`config.mk`:
```
export PLATFORM = asap7
export DESIGN_NAME = conjugate_result_writeback
export DESIGN_NICKNAME = d
export VERILOG_FILES = /design/src/rtl/conjugate_result_writeback_pkg.sv /design/src/rtl/conjugate_result_writeback_ram.sv /design/src/rtl/conjugate_result_writeback.sv
export SDC_FILE = /design/constraint.sdc
export NUM_CORES = 2
export LEC_CHECK = 0
export BUFFER_PORTS_ARGS = -buffer_cell BUFx2_ASAP7_75t_R
export CORE_UTILIZATION = 38
export CORNER = TC
export CTS_CLUSTER_DIAMETER = 10
export DETAILED_ROUTE_END_ITERATION = 10
export SLEW_MARGIN = 20
export SYNTH_ARGS = -nofsm -noshare
export SYNTH_HDL_FRONTEND = slang
export SYNTH_SLANG_ARGS = --single-unit
```
`constraint.sdc`:
```
# times in ps, capacitances in fF
create_clock -name clk -period 330 [get_ports clk]
set_clock_uncertainty 15 [all_clocks]
set_input_delay 33 -clock clk [delete_from_list [all_inputs] [get_ports clk]]
set_output_delay 33 -clock clk [all_outputs]
set_load 1 [all_outputs]
```
`src/rtl/conjugate_result_writeback_pkg.sv`:
```
// Shared types, derived-size helpers and padding mask builder for the
// conjugate result writeback stage.
package conjugate_result_writeback_pkg;

    localparam int unsigned MAX_LANES = 64;

    typedef enum logic [1:0] {
        IDLE   = 2'd0,
        ACCEPT = 2'd1,
        DONE   = 2'd2
    } state_e;

    function automatic int unsigned clog2(input int unsigned v);
        int unsigned r;
        r = 0;
        for (int unsigned i = 0; i < 32; i++) begin
            if ((64'd1 << i) < {32'd0, v}) r = i + 1;
        end
        return r;
    endfunction

    function automatic int unsigned calc_total_blocks(input int unsigned n, input int unsigned u);
        return (n + u - 1) / u;
    endfunction

    function automatic int unsigned calc_valid_lanes_last(input int unsigned n, input int unsigned u);
        return n - (calc_total_blocks(n, u) - 1) * u;
    endfunction

    function automatic int unsigned calc_addr_width(input int unsigned n, input int unsigned u);
        int unsigned w;
        w = clog2(calc_total_blocks(n, u));
        return (w < 1) ? 1 : w;
    endfunction

    // Bit k set means lane k of the final word carries a real equation.
    function automatic logic [MAX_LANES-1:0] lane_mask(input int unsigned valid_lanes);
        logic [MAX_LANES-1:0] m;
        m = '0;
        for (int unsigned i = 0; i < MAX_LANES; i++) begin
            m[i] = (i < valid_lanes);
        end
        return m;
    endfunction

    localparam int unsigned DEF_EQUATIONS    = 19;
    localparam int unsigned DEF_UNITS        = 8;
    localparam int unsigned TOTAL_BLOCKS     = calc_total_blocks(DEF_EQUATIONS, DEF_UNITS);
    localparam int unsigned VALID_LANES_LAST = calc_valid_lanes_last(DEF_EQUATIONS, DEF_UNITS);
    localparam int unsigned ADDR_WIDTH       = calc_addr_width(DEF_EQUATIONS, DEF_UNITS);

endpackage

```
`src/rtl/conjugate_result_writeback_ram.sv`:
```
// Simple dual-port block memory: synchronous write, registered read-first read
// with a clear input that forces the read register to zero.
module result_block_ram #(
    parameter int unsigned depth      = 3,
    parameter int unsigned width      = 512,
    parameter int unsigned addr_width = 2
) (
    input  logic                  clk,
    input  logic                  reset,
    input  logic                  we,
    input  logic [addr_width-1:0] waddr,
    input  logic [width-1:0]      wdata,
    input  logic                  rd_en,
    input  logic                  rd_clr,
    input  logic [addr_width-1:0] raddr,
    output logic [width-1:0]      rd_data
);

    logic [width-1:0] mem [depth];
    logic [width-1:0] rd_data_q;
    logic [width-1:0] rd_data_d;

    // Contents survive reset on purpose: stale words stay readable.
    always_ff @(posedge clk) begin
        if (we) mem[waddr] <= wdata;
    end

    always_comb begin
        rd_data_d = rd_data_q;
        if (rd_en) rd_data_d = rd_clr ? '0 : mem[raddr];
    end

    always_ff @(posedge clk) begin
        if (reset) rd_data_q <= '0;
        else       rd_data_q <= rd_data_d;
    end

    assign rd_data = rd_data_q;

endmodule

```
`src/rtl/conjugate_result_writeback.sv`:
```
// Captures one multi-lane result word per strobe into block memory, zeroes the
// padding lanes of the final word and flags cluster completion.
module conjugate_result_writeback
    import conjugate_result_writeback_pkg::*;
#(
    parameter  int unsigned number_of_equations_per_cluster = 19,
    parameter  int unsigned element_width                   = 64,
    parameter  int unsigned no_of_units                     = 8,
    localparam int unsigned total_blocks     = calc_total_blocks(number_of_equations_per_cluster, no_of_units),
    localparam int unsigned valid_lanes_last = calc_valid_lanes_last(number_of_equations_per_cluster, no_of_units),
    localparam int unsigned addr_width       = calc_addr_width(number_of_equations_per_cluster, no_of_units),
    localparam int unsigned word_width       = element_width * no_of_units
) (
    input  logic                  clk,
    input  logic                  reset,
    input  logic                  start,
    input  logic                  result_mem_we,
    input  logic [word_width-1:0] vXc_add_8_output,
    input  logic                  rd_en,
    input  logic [addr_width-1:0] rd_addr,
    output logic [word_width-1:0] rd_data,
    output logic                  rd_valid,
    output logic [addr_width:0]   wr_ptr,
    output logic                  done,
    output logic                  overflow
);

    localparam logic [no_of_units-1:0] last_lane_mask = no_of_units'(lane_mask(valid_lanes_last));

    state_e                state_q, state_d;
    logic [addr_width:0]   wr_ptr_q, wr_ptr_d;
    logic                  done_q, done_d;
    logic                  overflow_q, overflow_d;
    logic                  rd_valid_q, rd_valid_d;
    logic                  mem_we_c;
    logic                  last_c;
    logic                  rd_clr_c;
    logic [word_width-1:0] wdata_c;

    assign last_c   = (wr_ptr_q == (addr_width + 1)'(total_blocks - 1));
    assign rd_clr_c = ({1'b0, rd_addr} >= (addr_width + 1)'(total_blocks));

    always_ff @(posedge clk) begin
        if (reset) state_q <= IDLE;
        else       state_q <= state_d;
    end

    // start overrides everything, including a coincident strobe.
    always_comb begin
        state_d = state_q;
        if (start) begin
            state_d = ACCEPT;
        end else begin
            case (state_q)
                ACCEPT:  if (result_mem_we && last_c) state_d = DONE;
                default: state_d = state_q;
            endcase
        end
    end

    always_comb begin
        wr_ptr_d   = wr_ptr_q;
        done_d     = done_q;
        overflow_d = overflow_q;
        mem_we_c   = 1'b0;
        rd_valid_d = rd_en;
        if (start) begin
            wr_ptr_d   = '0;
            done_d     = 1'b0;
            overflow_d = 1'b0;
        end else if (result_mem_we) begin
            if (state_q == ACCEPT) begin
                mem_we_c = 1'b1;
                wr_ptr_d = wr_ptr_q + (addr_width + 1)'(1);
                if (last_c) done_d = 1'b1;
            end else begin
                overflow_d = 1'b1;
            end
        end
    end

    always_ff @(posedge clk) begin
        if (reset) begin
            wr_ptr_q   <= '0;
            done_q     <= 1'b0;
            overflow_q <= 1'b0;
            rd_valid_q <= 1'b0;
        end else begin
            wr_ptr_q   <= wr_ptr_d;
            done_q     <= done_d;
            overflow_q <= overflow_d;
            rd_valid_q <= rd_valid_d;
        end
    end

    // Lanes past the last real equation are stored as zero.
    always_comb begin
        wdata_c = vXc_add_8_output;
        if (last_c) begin
            for (int unsigned k = 0; k < no_of_units; k++) begin
                if (!last_lane_mask[k]) wdata_c[k*element_width +: element_width] = '0;
            end
        end
    end

    result_block_ram #(
        .depth      (total_blocks),
        .width      (word_width),
        .addr_width (addr_width)
    ) u_ram (
        .clk     (clk),
        .reset   (reset),
        .we      (mem_we_c),
        .waddr   (wr_ptr_q[addr_width-1:0]),
        .wdata   (wdata_c),
        .rd_en   (rd_en),
        .rd_clr  (rd_clr_c),
        .raddr   (rd_addr),
        .rd_data (rd_data)
    );

    assign wr_ptr   = wr_ptr_q;
    assign done     = done_q;
    assign overflow = overflow_q;
    assign rd_valid = rd_valid_q;

endmodule
```
Word level (Yosys, flattened, before mapping)
Memory sizes are Yosys's and may differ from the RTL's.
Cells that the tools add are included.
{"block": "classes", "n_addsub": 1, "n_mul": 0, "div_mod_pow": 0, "n_lt_le_gt_ge": 1, "n_eq_ne": 2, "shift": 0, "n_mux": 10, "n_bitwise": 1, "n_reduce_logical": 9}
{"operator": "2-to-1 mux 512 bit", "count": 1}
{"operator": "2-to-1 mux 320 bit", "count": 1}
{"operator": "2-to-1 mux 1 bit", "count": 8}
{"operator": "AND reduction 2 bit", "count": 4}
{"operator": "nonzero test 2 bit", "count": 2}
{"operator": "adder 3 x 1 -> 3 bit (second input constant)", "count": 1}
{"operator": "== test 3 x 2 -> 1 bit (second input constant)", "count": 1}
{"operator": "AND reduction 3 bit", "count": 1}
{"operator": "== test 2 x 1 -> 1 bit (second input constant)", "count": 1}
{"operator": ">= comparator 2 bit (second input constant)", "count": 1}
{"operator": "OR reduction 2 bit", "count": 1}
{"operator": "logical AND 1 bit", "count": 1}
{"operator": "inverter 1 bit", "count": 1}
{"block": "totals", "ff_bits": 520, "latch_bits": 0, "ram_bits": 1536, "romBits": 0, "mem_count": 1}
{"name": "u_ram.mem", "words": 3, "width": 512, "read_ports": 1, "rd_ports_with_merged_regs": 0, "write_ports": 1, "line_no": "conjugate_result_writeback_ram.sv:19", "source": "logic [width-1:0] mem [depth];"}

Longest topological paths before layout
{"block": "depth", "ltp_word": 6, "mapped_depth": 8}

By module
From an unflattened synthesis, not the netlist that was laid out.
{"block": "unflattened", "hier_cells": 9843, "area_unflattened_um2": 1250.760}
{"mod": "result_block_ram", "n_inst": 1, "cells_per_inst": 9452, "area_per_inst_um2": 1215.214}
{"mod": "conjugate_result_writeback", "n_inst": 1, "cells_per_inst": 391, "area_per_inst_um2": 35.546}

Least setup slack after synthesis
No wires, ideal clock.
{"block": "synth_timing", "kind": "register to register", "start": "register state_q[1]", "end": "memory u_ram.mem[0][192]", "t_arrival_ps": 250.0, "t_required_ps": 296.9, "path_slack_ps": 46.9, "path_stages_with_launch": 8, "n_path_buf": 3, "synth_period_minus_slack_ps": 283.1, "cell_sequence": "DFFHQNx1 > NAND2x1 > OR5x1 > BUFx3 > BUFx3 > BUFx3 > NAND2x1 > OA21x2"}
{"block": "synth_between", "elab_chain_len": 6}
{"element": "from (decl)", "line_no": "conjugate_result_writeback.sv:30", "source": "state_e state_q, state_d;"}
{"element": "from (signal assigned)", "line_no": "conjugate_result_writeback.sv:45", "source": "else state_q <= state_d;"}
{"element": "== test 2 x 1 -> 1 bit", "line_no": "conjugate_result_writeback.sv:72", "source": "if (state_q == ACCEPT) begin"}
{"element": "2-to-1 mux 1 bit", "line_no": "conjugate_result_writeback.sv:72"}
{"element": "2-to-1 mux 1 bit", "line_no": "conjugate_result_writeback.sv:71", "source": "end else if (result_mem_we) begin"}
{"element": "2-to-1 mux 1 bit", "line_no": "conjugate_result_writeback.sv:67", "source": "if (start) begin"}
{"element": "2-to-1 mux 1 bit", "line_no": "conjugate_result_writeback_ram.sv:25", "source": "if (we) mem[waddr] <= wdata;"}
{"element": "2-to-1 mux 1 bit (implied by the code)", "line_no": "conjugate_result_writeback_ram.sv:25"}
{"element": "to (decl)", "line_no": "conjugate_result_writeback_ram.sv:19"}
No other way between the ends.

Worst setup path after layout
{"block": "layout_timing", "start": "register state_q[1]", "end": "memory u_ram.mem[0][354]"}
The elaborated chain is that of the path after synthesis.

==> flow_metrics.py <==
metrics = {
    "power_and_ir_drop": {
        "powerDensity_mw_per_mm2": 12900,
        "internal_power_w": 0.0162,
        "power.clock.fraction_pct": 32.7,
        "power_frac_seq_pct": 46.2,
        "p_switching_w": 0.00534,
        "swShare_pct": 24.8,
        "p_comb_share_pct": 21.2,
        "ir_drop_mv": 5.94,
        "leakage_nw": 1510,
        "power_w": 0.0215,
    },
    "finish": {
        "regArea_um2": 599,
        "most-common-layout-cells": "BUFx2 (4263), DFFHQNx1 (2055), AO21x1 (1536)",
        "syn_to_final_growth_pct": 30.2,
        "nFillCells": 14500,
        "final_cells": 14100,
        "diodes": 0,
        "multiInputGateArea_um2": 592,
        "mostFrequentLayoutCell": "BUFx2",
        "drive_gt1_share_pct": 50.4,
        "fin_nets": 13900,
    },
    "timing": {
        "timing.slew.headroom_pct": 17.4,
        "fin_crit_ps": 351,
        "fin_crit_sh_pct": 106,
        "final_hold_viol_count": 0,
        "max_freq_mhz": 2850,
        "rsz0062_at_grt": "yes",
        "worst_pin_slew_ps": 264,
        "final_max_slew_viol_count": 0,
        "setup_slack_ps": -20.7,
        "setup_viol": 93,
    },
    "grt": {
        "grt_pass1_wl_um": 53500,
        "overflow": 0,
        "grt.total_usage_pct": 11.6,
        "grt_pass1_vias": 90200,
        "grt_max_degree": 79,
    },
    "setup_path": {
        "path_class": "flop to flop",
        "critPathCaptureType": "flop",
        "cp_max_fo": 65,
        "cp-start-kind": "flop",
        "cp.arrival_ps": 444,
        "reg2reg_from": "state_q[1]$_SDFFE_PP0P_",
        "r2r_slack_ps": -21,
        "reg2regPathDepth": 6,
        "r2r-end": "u_ram.mem[0][354]$_DFFE_PP_",
        "cp.required_ps": 424,
    },
    "place": {
        "hpwl_um": 23500,
        "dp.cells": 10600,
        "gp_congestion": 0.586,
        "io_buffers": 1036,
        "dpl_worst_slack_ps": -2.14,
    },
    "floorplanning": {
        "initial_core_util_pct": 38.3,
        "core_area_mm2": 0.00335,
        "dieArea_mm2": 0.00361,
        "io_pins": 1037,
        "num_rows": 214,
        "die_h_um": 60.1,
        "die_w_um": 60.1,
    },
    "cts": {
        "clkTransAtPathRegs_ps": 18,
        "htree_levels": 3,
        "cts_tree": "done",
        "cts_buffer_depth": 4,
        "clock_latency_ps": 133,
        "root_buffer": "BUFx16f",
        "numCtsBuffers": 119,
        "cts_sinks": 2055,
    },
    "logic_synthesis": {
        "synth_area_leaders": "DFFHQNx1 (47%), AO21x1 (10%), NOR2x1 (7.0%)",
        "syn_area_per_cell_um2": 0.137,
        "yosysTopAreaCellShare_pct": 46.7,
        "yosysWarnings": 1,
        "yosysTopAreaCell": "DFFHQNx1",
        "synth_fp_nets": 9901,
        "syn_inst": 9382,
        "ys_ff_latch": 2055,
        "seq_area_frac_synth_pct": 46.7,
        "yosysUniqueCellTypes": 22,
        "synthesis.area_mm2": 0.00128,
    },
    "outcome": {
        "status": "finished with violations",
        "failed_checks": "negative setup slack",
    },
    "routing": {
        "totalWireLength_um": 38600,
        "ant_nets": 0,
        "wl_per_cell_um": 2.74,
        "route.vias.total": 105000,
        "dr.pass1.iters": 4,
        "drt_iter0_drc": 2029,
        "avgViaCountPerCell": 7.43,
        "drc_errors": 0,
    },
    "worst_hold_path": {
        "whs_path_depth": 5,
        "hold_class": "input port to flop",
        "worstHoldStart": "rd_en",
        "hold-path-endpoint": "u_ram.rd_data[362]$_SDFFE_PP0P_",
    },
    "job": {
        "drv_cap": 0,
    },
}
## synthesized netlist by cell type (all sizes together)
master	instances
AND5	2
BUF	831
AO21	1536
NOR2	1027
DFFHQN	2055
AOI211	513
AND2	834
NAND2	513
OA21	514
OAI21	2
AO22	1
OA211	512
OR3	516
AND3	2
OR5	1
INV	522
XNOR2	1
## per-layer routing
metal / routed length [um] / vias to the layer above / GRT usage [%]
M4: 4240 / 1092 / 3.21
M5: 1370 / 16 / 2.32
M1: - / 39400 / -
M3: 18800 / 6909 / 23.9
M7: 20 / - / 0.0395
M6: 6 / 6 / 0.0321
M2: 14100 / 57200 / 27.0
## timing repair
item / CTS / global route
pin swaps: 1 / 4
setup endpoints to repair: 102 / 347
hold buffers: 2171 / 1050
cloned: 0 / 6
setup buffers: 0 / 10
hold endpoints to repair: 1932 / 707
## logic make-up after synthesis
logic type             after synthesis  share of synthesized area, %
XOR/XNOR                             1                        0.0125
AND/OR/NAND/NOR                   2895                          19.7
AO/OA/AOI/OAI                     3078                          26.2
buffers and inverters             1353                          7.32
flip-flops                        2055                          46.7
## worst max-delay path, stage by stage (launching register included)
cell      delay (ps)
DFFHQNx1          57
NAND2x1           13
OR5x2             71
BUFx12f           28
BUFx24            40
NAND2x1           31
OA21x2            26
## stage by stage
step           hold slack, ps  setup TNS [ps]  cell area [um^2]  utilization [%]
5_1_grt                0.0198           -1215              1670             49.8
6_report                 6.29            -533              1670             49.8
3_3_place_gp             41.0           -81.7              1360             40.5
2_1_floorplan            13.7               0              1280                -
3_5_place_dp             42.1           -6.29              1360             40.5
4_1_cts                 -88.8               0              1590             47.3
## sequential cells by signal, summed over array words and instances, names as in the netlist
signal,cells
u_ram.mem,1536
rd_valid,1
u_ram.rd_data,512
wr_ptr,3
state_q,2
overflow,1
## cell type report
class                   count  area share (%)
repair buffers           4659            22.1
inverters                 522            1.38
clock buffers             177            3.67
clock inverters            40           0.447
multi-input cells        5974            35.4
flip-flops and latches   2055            35.9
well taps                 644            1.12
## worst max-delay path by stage
| stage | startpoint | end | slack (ps) | depth (start not counted) |
|---|---|---|---|---|
| after global routing | state_q[1]$_SDFFE_PP0P_ | u_ram.mem[0][20]$_DFFE_PP_ | -22 | 8 |
| after CTS | state_q[0]$_SDFFE_PP0P_ | u_ram.mem[2][94]$_DFFE_PP_ | 4 | 8 |
| final | state_q[1]$_SDFFE_PP0P_ | u_ram.mem[0][354]$_DFFE_PP_ | -21 | 6 |
| after detailed placement | state_q[1]$_SDFFE_PP0P_ | u_ram.mem[0][100]$_DFFE_PP_ | -2 | 7 |
| after floorplan | state_q[1]$_SDFFE_PP0P_ | u_ram.mem[0][192]$_DFFE_PP_ | 47 | 7 |
| after global placement | state_q[1]$_SDFFE_PP0P_ | u_ram.mem[0][103]$_DFFE_PP_ | -5 | 7 |
## power groups by stage
stage,registers (W),logic (W),clock network [W]
final,0.00994,0.00456,0.00703
after global routing,0.00998,0.00475,0.00728
after CTS,0.00993,0.00427,0.00706
after detailed placement,0.0102,0.00377,0
after global placement,0.0102,0.00374,0
after floorplan,0.0101,0.00313,0
Note: power is estimated with default switching activity, not from simulation.
